$ cat src/rtl/division_controller.sv
// Sequencer for an n-bit shift/subtract divider: operand handshake, start/shift/load/out
// strobes to the datapath, and a result handshake with an up-front divide-by-zero bypass.
module division_controller #(
  parameter int DATA_W = 8
) (
  input  logic              clk,
  input  logic              rst,
  input  logic              in_valid,
  output logic              in_ready,
  input  logic [DATA_W-1:0] divisor,
  input  logic [DATA_W-1:0] dividend,
  output logic              out_valid,
  input  logic              out_ready,
  output logic              div_by_zero,
  output logic              busy,
  output logic              dp_start,
  output logic              dp_shift,
  output logic              dp_load,
  output logic              dp_out,
  output logic [DATA_W-1:0] dp_divisor,
  output logic [DATA_W-1:0] dp_dividend
);

  localparam int CNT_W = $clog2(DATA_W + 1);
  localparam logic [CNT_W-1:0] LAST_ITER = CNT_W'(DATA_W - 1);

  typedef enum logic [2:0] {
    S_IDLE,
    S_INIT,
    S_SHIFT,
    S_LOAD,
    S_DONE
  } state_t;

  state_t             r_state;
  logic [CNT_W-1:0]   r_cnt;
  logic               r_in_ready;
  logic               r_out_valid;
  logic               r_div_by_zero;
  logic               r_busy;
  logic               r_dp_start;
  logic               r_dp_shift;
  logic               r_dp_load;
  logic               r_dp_out;
  logic [DATA_W-1:0]  r_divisor;
  logic [DATA_W-1:0]  r_dividend;

  // Every output is set together with the state it belongs to, so all are plain flops.
  always_ff @(posedge clk) begin
    if (rst) begin
      r_state       <= S_IDLE;
      r_cnt         <= '0;
      r_in_ready    <= 1'b0;
      r_out_valid   <= 1'b0;
      r_div_by_zero <= 1'b0;
      r_busy        <= 1'b0;
      r_dp_start    <= 1'b0;
      r_dp_shift    <= 1'b0;
      r_dp_load     <= 1'b0;
      r_dp_out      <= 1'b0;
      r_divisor     <= '0;
      r_dividend    <= '0;
    end else begin
      r_dp_start <= 1'b0;
      r_dp_shift <= 1'b0;
      r_dp_load  <= 1'b0;
      case (r_state)
        S_IDLE: begin
          r_in_ready <= 1'b1;
          if (in_valid && r_in_ready) begin
            r_divisor  <= divisor;
            r_dividend <= dividend;
            r_cnt      <= '0;
            r_in_ready <= 1'b0;
            r_busy     <= 1'b1;
            if (divisor == '0) begin
              r_state       <= S_DONE;
              r_div_by_zero <= 1'b1;
              r_out_valid   <= 1'b1;
            end else begin
              r_state    <= S_INIT;
              r_dp_start <= 1'b1;
            end
          end
        end
        S_INIT: begin
          r_state    <= S_SHIFT;
          r_dp_shift <= 1'b1;
        end
        S_SHIFT: begin
          r_state   <= S_LOAD;
          r_dp_load <= 1'b1;
        end
        S_LOAD: begin
          r_cnt <= r_cnt + CNT_W'(1);
          if (r_cnt == LAST_ITER) begin
            r_state     <= S_DONE;
            r_out_valid <= 1'b1;
            r_dp_out    <= 1'b1;
          end else begin
            r_state    <= S_SHIFT;
            r_dp_shift <= 1'b1;
          end
        end
        S_DONE: begin
          if (out_ready) begin
            r_state       <= S_IDLE;
            r_out_valid   <= 1'b0;
            r_dp_out      <= 1'b0;
            r_div_by_zero <= 1'b0;
            r_busy        <= 1'b0;
            r_in_ready    <= 1'b1;
          end
        end
        default: begin
          r_state <= S_IDLE;
        end
      endcase
    end
  end

  assign in_ready    = r_in_ready;
  assign out_valid   = r_out_valid;
  assign div_by_zero = r_div_by_zero;
  assign busy        = r_busy;
  assign dp_start    = r_dp_start;
  assign dp_shift    = r_dp_shift;
  assign dp_load     = r_dp_load;
  assign dp_out      = r_dp_out;
  assign dp_divisor  = r_divisor;
  assign dp_dividend = r_dividend;

endmodule
$ cat config.mk
export PLATFORM = asap7
export DESIGN_NAME = division_controller
export DESIGN_NICKNAME = d
export VERILOG_FILES = /design/src/rtl/division_controller.sv
export SDC_FILE = /design/constraint.sdc
export NUM_CORES = 1
export LEC_CHECK = 0
export BUFFER_PORTS_ARGS = -buffer_cell BUFx2_ASAP7_75t_R
export CORE_MARGIN = 1.2
export CORE_UTILIZATION = 40
export CORNER = BC
export DETAILED_ROUTE_END_ITERATION = 10
export GPL_TIMING_DRIVEN = 0
export HOLD_SLACK_MARGIN = 2.0
export PLACE_DENSITY = 0.67
export SYNTH_ARGS = -nofsm -noshare
export SYNTH_HDL_FRONTEND = slang
export SYNTH_SLANG_ARGS = --single-unit
$ cat constraint.sdc
# times in ps, capacitances in fF
create_clock -name clk -period 170 [get_ports clk]
set_input_delay 8.5 -clock clk [delete_from_list [all_inputs] [get_ports clk]]
set_output_delay 8.5 -clock clk [all_outputs]
set_load 5 [all_outputs]
==> results by group, run 1 <==
Run status
  – Status: completed

Pwr
  – VDD IR max: ~0.0072 V
  – Overall power: roughly 0.0013 W
  – LEAKAGE: about 19 nW
  – Pwr Density: between 40,000 and 50,000 mW/mm2

Critical path
  – Arrival @ worst endpoint: ~200 ps
  – Crit-path max cell delay: 41 ps
  – Most common cell on crit path: BUFx6f
  – Required @ worst endpoint: around 200 ps
  – CP top delay family: buffers and inverters
  – WP depth: 7
  – Crit path max fanout: 10
  – Worst-path cell chain: BUFx6f > NAND2x2 > OR4x1 > BUFx6f > BUFx12f > NAND2x1 > OA211x2
  – Worst-case reg-to-reg path depth: 7
  – Crit end category: flip-flop
  – CP Launch Type: flip-flop
  – Crit Path Class: reg -> reg
  – Slowest CP cell: DFFHQNx1
  – CP Buf/Inv Count: 3

Clocking
  – Root Driver: BUFx2
  – Max Root-Sink Buffers: 2
  – CTS HTree Levels: 2
  – Worst skew pair latency: 38 ps
  – Clock transition at the registers of the reported paths: 22 ps
  – CTS tree: built
  – Clk sinks: 31
  – Total CTS buffers: 5

Floorplanning
  – I/O pin cnt: 44
  – Die outline area: a little over 90 um2
  – Chip Width: 9.53 um
  – Number of core rows: 25
  – Core area: ~48 um2
  – Initial Utilization: between 40% and 50%
  – Die H: about 9.5 um

Timing
  – Skew final: approximately 3.8 ps
  – Final Max Tran Viols: 0
  – Final setup vio count: 0
  – Fin worst setup slack: about 2.3 ps
  – Fmax: 5960 MHz
  – Final min period: about 170 ps
  – RSZ-0062 raised after global routing: true
  – Slew HR: between 80% and 90%
  – Final period util: a little over nine tenths
  – Slew @ Worst Pin: 35.5 ps
  – Final Hold Viols: 0

Final layout
  – Layout area overhead: 43.4%
  – Share of layout cells above drive strength 1: between 50 and 60%
  – Commonest cells after routing, fill and taps aside: 86 x BUFx2, 32 x INVx1, 30 x DFFHQNx1, 20 x OA211x2, 18 x NAND2x1
  – Finished Core Util: approximately three fifths
  – Fillers: 249
  – Nets: 268
  – N_diodes: 0
  – Commonest non-fill, non-tap cell in the layout: BUFx2
  – Finished layout cell area: a little under 30 um2

Detailed routing
  – Initial drt markers: 16
  – Via density: 5.62
  – Routed Wire Length: 438 um
  – M4 wire length: about 37 um
  – WL M2: 156 um
  – DRC: 0
  – Post-DRT Antenna Nets: 0
  – DR vias: about 1,700
  – Drt first pass iters: 2
  – M3 WL post-DR: ~210 um
  – Wire per inst: 1.46 um

Synth
  – Seq/Total Area, Yosys: 44.4%
  – #FFs+latches synth: 31
  – Cell area after synthesis: slightly above 20 um2
  – Netlist cell types: 26
  – Mean post-synth cell area: 0.128 um2
  – Cells after Synth: between 150 and 200
  – Net count after synthesis: about 180
  – Yosys warns: 1

Place
  – IO buf count: 42
  – Worst slack at placement: -10.4 ps
  – Routability cong.: just over 0.5
  – DP HPWL: between 300 and 400 um
  – Cell area after placement: 24.9 um2

Global routing
  – Vias in the first global route: 1,677
  – First-pass GRT wire length: around 740 um
  – Total track usage: under 10%
  – Grt total ovfl: 0
  – Largest net degree at the start of global routing: 11

Worst hold path
  – Hold Path Stages: 3
  – Type of the worst min-delay path: in -> reg

Job
  – Maxcap violations: 0
## worst paths after layout
kind	from	to	slack, ps
worst max register to register	r_state[0]	dp_divisor[4]	2
worst max-delay path	r_state[0]	dp_divisor[4]	2
worst min register to register	div_by_zero	div_by_zero	47
worst min-delay path	divisor[6]	dp_divisor[6]	3
## worst register-to-register path: stages (launching register included)
cell and delay (ps):
DFFHQNx1 41, BUFx6f 16, NAND2x2 10, OR4x1 27, BUFx6f 18, BUFx12f 18, NAND2x1 10, OA211x2 20
## cell type report
class | count | area (um2) | area share (%)
Multi-Input combinational cell | 86 | 8.92 | 30.6
Tap cell | 50 | 1.46 | 5.00
Clock buffer | 8 | 1.06 | 3.65
Sequential cell | 31 | 9.05 | 31.0
Inverter | 33 | 1.49 | 5.10
Timing Repair Buffer | 82 | 6.05 | 20.7
Buffer | 9 | 1.14 | 3.90
## what timing repair did
action                                  in CTS  in global routing
endpoints found under the setup margin      13                 16
hold endpoints to repair                    24                  1
gates resized for setup                      3                  2
setup buffers                                4                  1
hold buffers                                34                  1
pin swaps                                    3                  4
## cell usage after synthesis
| master | n | share of area (%) |
|---|---|---|
| INVx4 | 1 | 0.43 |
| OR3x4 | 1 | 0.65 |
| BUFx3 | 1 | 0.43 |
| AND4x2 | 2 | 1.1 |
| AND4x1 | 2 | 1.0 |
| AND2x2 | 3 | 1.3 |
| OAI21x1 | 1 | 0.57 |
| OR4x1 | 5 | 2.5 |
| NOR3x2 | 1 | 1.4 |
| AO21x1 | 6 | 2.6 |
| OR5x1 | 1 | 0.57 |
| NOR2x1 | 4 | 1.7 |
| OA21x2 | 6 | 3.0 |
| INVx1 | 32 | 6.9 |
| OR3x2 | 1 | 0.50 |
| BUFx2 | 4 | 1.4 |
| NAND2x2 | 2 | 1.4 |
| NAND2x1 | 18 | 7.7 |
| DFFHQNx1 | 31 | 44 |
| BUFx6f | 2 | 1.4 |
| AND3x1 | 6 | 2.6 |
| AO32x1 | 1 | 0.57 |
| BUFx4f | 2 | 1.1 |
| OA211x2 | 20 | 11 |
| OR2x2 | 3 | 1.3 |
| AOI21x1 | 3 | 1.7 |
## state kept, by name (all words and copies together) (netlist names)
name and count:
dp_divisor 8, dp_dividend 8, dp_load 1, dp_shift 1
dp_start 1, out_valid 1, r_cnt 4, in_ready 1
r_state 3, dp_out 1, busy 1, div_by_zero 1
## cell families (layout without fill, tap and decap cells)
logic type             Yosys count  count (layout)  share of synthesized area [%]
buffers and inverters           42             132                           11.8
flip-flops                      31              31                           44.4
AND/OR/NAND/NOR                 49              49                           23.9
AO/OA/AOI/OAI                   37              37                           19.9
## report_power, final
group          switching [W]  leakage [nW]  internal (W)
Combinational       0.000308          13.0      0.000284
Clock              0.0000985         0.902      0.000158
Sequential         0.0000509          5.11      0.000403
## per-stage QoR
stage | setup TNS (ps) | hold slack (ps) | instances
after global routing | -0.515 | 2.50 | 299
after global placement | -68.1 | 28.1 | 251
after detailed placement | -70.0 | 28.5 | 251
after CTS | -0.464 | 2.15 | 297
final | 0 | 3.43 | 299
after floorplan | -4.44 | 19.6 | 159
## layer usage
metal  share of wire, %  track usage, %
M3                   47            12.5
M4                  8.4            2.92
M5                  8.2            4.23
M7                    0               0
M6                    0               0
M2                   36            12.1
(Power assumes the default switching activity.)
==> inputs of run 2 (changes only) <==
- ABC_AREA: unset -> 1
- SETUP_SLACK_MARGIN: unset -> 40.0
==> results by group, run 2 <==
Run status
  – Status: completed

Detailed routing
  – DRC: 0 (unchanged)
  – WL M2: 161 um (+3.2%)
  – Post-DRT Antenna Nets: 0 (unchanged)
  – Via density: 5.15 (-8.3%)
  – Wire per inst: 1.37 um (-6.6%)
  – M3 WL post-DR: 214 um (+2.9%)
  – Routed Wire Length: 446 um (+1.8%)
  – Drt first pass iters: 4 (+2)
  – Initial drt markers: 5 (-11)
  – M4 wire length: 46 um (+24%)
  – DR vias: 1,680 (unchanged)

Synth
  – #FFs+latches synth: 31 (unchanged)
  – Mean post-synth cell area: 0.127 um2 (-0.92%)
  – Synth top area share: 43.0% (-1.5 points)
  – Cells after Synth: 166 (+4.4%)
  – Top cells by area, synth: DFFHQNx1 43%, AOI21x1 10%, NOR2x1 9.6%
  – Yosys warns: 1 (unchanged)
  – Seq/Total Area, Yosys: 43.0% (-1.5 points)
  – Fraction of registers with async set/reset: 0% (unchanged)
  – Net count after synthesis: 186 (+3.9%)
  – Most used DFF post-synth: DFFHQNx1
  – Count leader, synth: INVx1
  – Netlist cell types: 22 (-15%)
  – Post-synth top area cell: DFFHQNx1
  – Cell area after synthesis: 21.0 um2 (+3.4%)
  – Synth cell count leaders: 34 x INVx1, 31 x DFFHQNx1, 23 x NOR2x1, 18 x AOI21x1, 14 x OA21x2

Worst hold path
  – Worst Hold End: div_by_zero
  – Type of the worst min-delay path: in -> reg
  – Hold_sp: rst
  – Hold Path Stages: 4 (+1)

Final layout
  – Share of layout cells above drive strength 1: 54.0% (-2.6 points)
  – Commonest non-fill, non-tap cell in the layout: BUFx2
  – Commonest cells after routing, fill and taps aside: 85 x BUFx2, 31 x INVx1, 29 x DFFHQNx1, 21 x NOR2x1
  – FF/Latch Area: 9.07 um2 (+0.16%)
  – Layout area overhead: 51.7%
  – Multi-input logic area: 10.5 um2 (+17%)
  – Fillers: 268 (+7.6%)
  – Nets: 293 (+9.3%)
  – N_diodes: 0 (unchanged)

Global routing
  – Vias in the first global route: 1,669 (-0.48%)
  – Total track usage: 6.21% (-0.25 points)
  – Grt total ovfl: 0 (unchanged)
  – Largest net degree at the start of global routing: 11 (unchanged)
  – First-pass GRT wire length: 715 um (-3.0%)

Timing
  – Slew HR: 85.5% (-3.5 points)
  – Fmax: 6300 MHz (+5.7%)
  – Final Max Tran Viols: 0 (unchanged)
  – Skew final: 3.15 ps (-0.671 ps)
  – Fin worst setup slack: 11.3 ps (+8.99 ps)
  – Slew @ Worst Pin: 46.5 ps (+11.1 ps)
  – Final setup vio count: 0 (unchanged)
  – Final min period: 159 ps (-8.99 ps)
  – RSZ-0062 raised after global routing: true
  – Final Hold Viols: 0 (unchanged)
  – Setup_tns: 0 ps (unchanged)
  – Final period util: 93.4% (-5.3 points)

Pwr
  – Pwr Density: 34,700 mW/mm2 (-22%)
  – LEAKAGE: 20.5 nW (+7.9%)
  – VDD IR max: 0.00702 V (-2.8%)

Floorplanning
  – Die H: 9.65 um (+1.3%)
  – Die outline area: 93.2 um2 (+2.6%)
  – Core area: 50.4 um2 (+5.6%)
  – Chip Width: 9.65 um (+1.3%)
  – I/O pin cnt: 44 (unchanged)
  – Initial Utilization: 41.7% (-0.87 points)
  – Number of core rows: 26 (+4.0%)

Clocking
  – CTS tree: built
  – Worst skew pair latency: 37 ps (about the same)
  – Max Root-Sink Buffers: 2 (unchanged)
  – CTS HTree Levels: 2 (unchanged)
  – Root Driver: BUFx2
  – Clk sinks: 31 (unchanged)
  – Clock transition at the registers of the reported paths: 23 ps (about the same)
  – Total CTS buffers: 5 (unchanged)

Critical path
  – CP Buf/Inv Count: 1 (-2)
  – Crit Path Class: reg -> reg
  – Worst-path cell chain: NAND2x2 > NOR2x2 > NAND2x2 > BUFx2 > OA21x2
  – Arrival @ worst endpoint: 189 ps (-8 ps)
  – Most common cell on crit path: NAND2x2
  – Crit path max fanout: 8 (-2)
  – Capturing point of the worst reg2reg path: dp_divisor[4]
  – Setup slack, reg-to-reg: 11 ps (+9 ps)
  – Required @ worst endpoint: 201 ps (about the same)
  – Crit-path max cell delay: 52 ps (+11 ps)
  – Crit end category: flip-flop
  – Worst R2R Start: r_state[0]
  – Worst-case reg-to-reg path depth: 5 (-2)
  – Slowest CP cell: DFFHQNx2
  – CP Launch Type: flip-flop
  – CP top delay family: simple AND/OR/NAND/NOR gates

Job
  – Maxcap violations: 0 (unchanged)

Place
  – Routability cong.: 0.506 (-2.3%)
  – DP HPWL: 295 um (-3.6%)
  – Worst slack at placement: -2.86 ps (+7.51 ps)
  – IO buf count: 43 (+2.4%)
==> run 2: final cells by class <==
type | instances | share of cell area, %
multi-input cells | 94 | 32.8
clock buffers | 7 | 2.24
well taps | 52 | 4.75
clock inverters | 1 | 0.228
inverters | 36 | 5.21
repair buffers | 100 | 24.6
flip-flops and latches | 31 | 28.4
plain buffers | 5 | 1.83
==> run 2: report_power, final <==
| group | internal (W) | switching, W | total [W] |
|---|---|---|---|
| combinational | 0.000237 | 0.000276 | 0.000513 |
| clock | 0.0000963 | 0.0000992 | 0.000195 |
| sequential | 0.000360 | 0.0000381 | 0.000398 |
| total | 0.000693 | 0.000414 | 0.00111 |
==> run 2: logic make-up (layout without fill, tap and decap cells) <==
logic type	count (synthesis)	after routing	share of synthesized area, %
and+or+nand+nor	46	46	22.6
AOI/OAI and AO/OA	48	48	24.3
DFF	31	31	43.0
buffers and inverters	41	149	10.1
==> run 2: worst max path at each step <==
stage | startpoint | end | slack [ps] | cells after the start
2_1_floorplan | r_state[1] | dp_dividend[5] | 8 | 5
3_3_place_gp | r_state[1] | dp_dividend[4] | -4 | 5
3_5_place_dp | r_state[0] | dp_dividend[4] | -3 | 5
4_1_cts | r_state[0] | r_cnt[3] | 16 | 6
5_1_grt | r_state[0] | r_cnt[3] | 7 | 6
6_report | r_state[0] | dp_divisor[4] | 11 | 5
==> run 2: worst reg2reg max path, delay by kind of cell, from the launching register on <==
kind	cells	stage delay (ps)
buffers and inverters	1	27
and+or+nand+nor	3	56
DFF	1	52
AOI/OAI and AO/OA	1	18
==> run 2: what timing repair did <==
action                                  in CTS  in global routing
hold endpoints to repair                    23                  0
resized for setup                            8                  5
endpoints found under the setup margin      30                 30
setup buffers                               16                  5
gates cloned                                 1                  1
pin swaps                                    7                  4
hold buffers                                34                  0
==> run 2: metal layers <==
metal | GRT usage [%] | vias up | part of all wire, %
M3 | 12.3 | 73 | 48
M7 | 0 | - | 0
M5 | 3.09 | 0 | 5.4
M6 | 0 | 0 | 0
M4 | 3.42 | 27 | 10
M1 | - | 725 | -
M2 | 11.6 | 855 | 36
==> run 2: stage by stage <==
step | area (um2) | instances | total power (W) | utilization, % | hold slack [ps]
5_1_grt | 31.9 | 326 | 0.00114 | 63.3 | 4.55
6_report | 31.9 | 326 | 0.00111 | 63.3 | 5.67
3_5_place_dp | 26.0 | 261 | 0.000792 | 51.5 | 24.1
4_1_cts | 31.2 | 320 | 0.00107 | 61.8 | 4.44
3_3_place_gp | 26.0 | 261 | 0.000793 | 51.5 | 24.1
2_1_floorplan | 21.3 | 166 | 0.000714 | - | 12.1
==> inputs of run 3 (changes only) <==
--- a/config.mk
+++ b/config.mk
@@ -7,3 +7,2 @@
 export LEC_CHECK = 0
-export ABC_AREA = 1
 export BUFFER_PORTS_ARGS = -buffer_cell BUFx2_ASAP7_75t_R
@@ -16,2 +15,3 @@
 export PLACE_DENSITY = 0.67
+export REMOVE_ABC_BUFFERS = 1
 export SETUP_SLACK_MARGIN = 40.0
--- a/constraint.sdc
+++ b/constraint.sdc
@@ -4,2 +4,2 @@
 set_output_delay 8.5 -clock clk [all_outputs]
-set_load 5 [all_outputs]
+set_load 1 [all_outputs]
==> results by group, run 3 (same netlist as run 1, synthesis figures left out) <==
Run status
  – Status: completed

Clocking
  – Root Driver: BUFx2
  – CTS tree: built
  – Total CTS buffers: 5 (unchanged)
  – Clock transition at the registers of the reported paths: 21 ps (-2 ps)
  – Max Root-Sink Buffers: 2 (unchanged)
  – CTS HTree Levels: 2 (unchanged)
  – Worst skew pair latency: 36 ps (about the same)
  – Clk sinks: 31 (unchanged)

Place
  – Routability cong.: 0.509 (+0.51%)
  – IO buf count: 43 (unchanged)
  – DP HPWL: 284 um (-3.5%)
  – Worst slack at placement: -99.6 ps (-96.7 ps)

Timing
  – Final min period: 165 ps (+6.54 ps)
  – Skew final: 2.56 ps (-0.588 ps)
  – Fmax: 6050 MHz (-4.0%)
  – RSZ-0062 raised after global routing: true
  – Final period util: 97.2% (+3.8 points)
  – Fin worst setup slack: 4.74 ps (-6.54 ps)
  – Final Hold Viols: 0 (unchanged)
  – Worst hold slack: 3.47 ps (-2.20 ps)
  – Final Max Tran Viols: 0 (unchanged)
  – Final setup vio count: 0 (unchanged)
  – Setup_tns: 0 ps (unchanged)
  – Slew HR: 66.0% (-19 points)
  – Slew @ Worst Pin: 109 ps (+62.3 ps)

Global routing
  – First-pass GRT wire length: 725 um (+1.4%)
  – Vias in the first global route: 1,605 (-3.8%)
  – Largest net degree at the start of global routing: 26 (+15)
  – Total track usage: 6.21% (about the same)
  – Grt total ovfl: 0 (unchanged)

Pwr
  – VDD IR max: 0.00748 V (+6.5%)
  – LEAKAGE: 20.1 nW (-2.2%)
  – Pwr Density: 41,000 mW/mm2 (+18%)

Worst hold path
  – Type of the worst min-delay path: in -> reg

Floorplanning
  – Number of core rows: 25 (-3.8%)
  – Die H: 9.53 um (-1.3%)
  – Initial Utilization: 42.6% (+0.87 points)
  – Die outline area: 90.8 um2 (-2.5%)
  – Core area: 47.7 um2 (-5.3%)
  – Chip Width: 9.53 um (-1.3%)
  – I/O pin cnt: 44 (unchanged)

Critical path
  – Arrival @ worst endpoint: 193 ps (+3 ps)
  – Required @ worst endpoint: 197 ps (-3 ps)
  – CP top delay family: simple AND/OR/NAND/NOR gates
  – Crit Path Class: reg -> reg
  – Slowest CP cell: DFFHQNx2
  – Crit path max fanout: 5 (-3)
  – CP Launch Type: flip-flop
  – Worst-path cell chain: OR3x2 > OR4x1 > OA211x2 > NOR3x2
  – CP Buf/Inv Count: 0 (-1)
  – Crit end category: flip-flop
  – Crit-path max cell delay: 55 ps (+3 ps)

Detailed routing
  – DR vias: 1,740 (+3.6%)
  – Routed Wire Length: 452 um (+1.3%)
  – Via density: 5.74 (+11%)
  – WL M2: 172 um (+6.8%)
  – M3 WL post-DR: 209 um (-2.3%)
  – Initial drt markers: 27 (+22)
  – M4 wire length: 42 um (-8.7%)
  – DRC: 0 (unchanged)
  – Drt first pass iters: 3 (-1)
  – Wire per inst: 1.49 um (+9.0%)
  – Post-DRT Antenna Nets: 0 (unchanged)

Final layout
  – Multi-input logic area: 9.39 um2 (-10%)
  – Commonest non-fill, non-tap cell in the layout: BUFx2
  – FF/Latch Area: 9.08 um2 (+0.16%)
  – N_diodes: 0 (unchanged)
  – Share of layout cells above drive strength 1: 59.7% (+5.7 points)
  – Layout area overhead: 46.5%
  – Commonest cells after routing, fill and taps aside: 81 x BUFx2, 31 x INVx1, 28 x DFFHQNx1, 20 x OA211x2, 17 x NAND2x1
  – Fillers: 250 (-6.7%)
  – Nets: 272 (-7.2%)

Job
  – Maxcap violations: 0 (unchanged)
run 3: changes by cell type in the layout (fill, tap and decap cells not counted), moves of 4 or more:
| cell | previous run | this run |
|---|---|---|
| AOI21x1 | 18 | 3 |
| BUFx2 | 85 | 81 |
| NAND2x1 | 7 | 17 |
| OA21x2 | 14 | 6 |
| NOR2x1 | 21 | 4 |
| BUFx3 | 18 | 12 |
| OR4x1 | 0 | 4 |
| OA211x2 | 0 | 20 |
run 3: area by class of cell:
class,count,area share (%)
clock buffer,8,2.50
inverter,33,5.04
multi-input combinational,87,31.5
sequential,31,30.5
tap,50,4.89
timing repair buffer,94,25.6
run 3: final timing paths:
path	cells after the start	slack (ps)	end	startpoint
worst max register to register	4	5	out_valid	r_state[0]
worst min register to register	2	45	div_by_zero	div_by_zero
worst max-delay path	4	5	out_valid	r_state[0]
worst min-delay path	3	3	dp_divisor[4]	divisor[4]
run 3: worst reg2reg max path, delay by kind of cell (launching register included):
kind / cells / stage delay (ps)
compound gates: 1 / 33
flops: 1 / 55
simple gates: 3 / 69
run 3: where the power goes:
group	switching [W]	leakage (nW)	total [W]	internal, W
Combinational	0.000240	14.3	0.000576	0.000337
Clock	0.0000918	0.533	0.000186	0.0000939
Sequential	0.0000555	5.19	0.000460	0.000405
run 3: through the flow:
step	instances	power, W	utilization (%)	cell area (um2)
floorplan	150	0.000791	-	19.4
global placement	243	0.000897	50.3	24.0
detailed placement	243	0.000902	50.3	24.0
CTS	291	0.00118	60.1	28.7
global route	303	0.00127	62.4	29.8
finish	303	0.00122	62.4	29.8
run 3: timing repair:
item,4_1_cts,5_1_grt
gates resized for setup,18,2
gates cloned,1,0
endpoints found under the setup margin,27,27
pin swaps,7,7
setup buffers,14,6
hold buffers,25,6
endpoints found under the hold margin,23,6
run 3: per-layer routing:
metal | GRT usage (%) | up-vias | part of all wire (%)
M1 | - | 712 | -
M2 | 13.4 | 907 | 38
M3 | 11.9 | 96 | 46
M4 | 2.74 | 25 | 9.3
M5 | 2.28 | 0 | 6.0
M6 | 0 | 0 | 0
M7 | 0 | - | 0
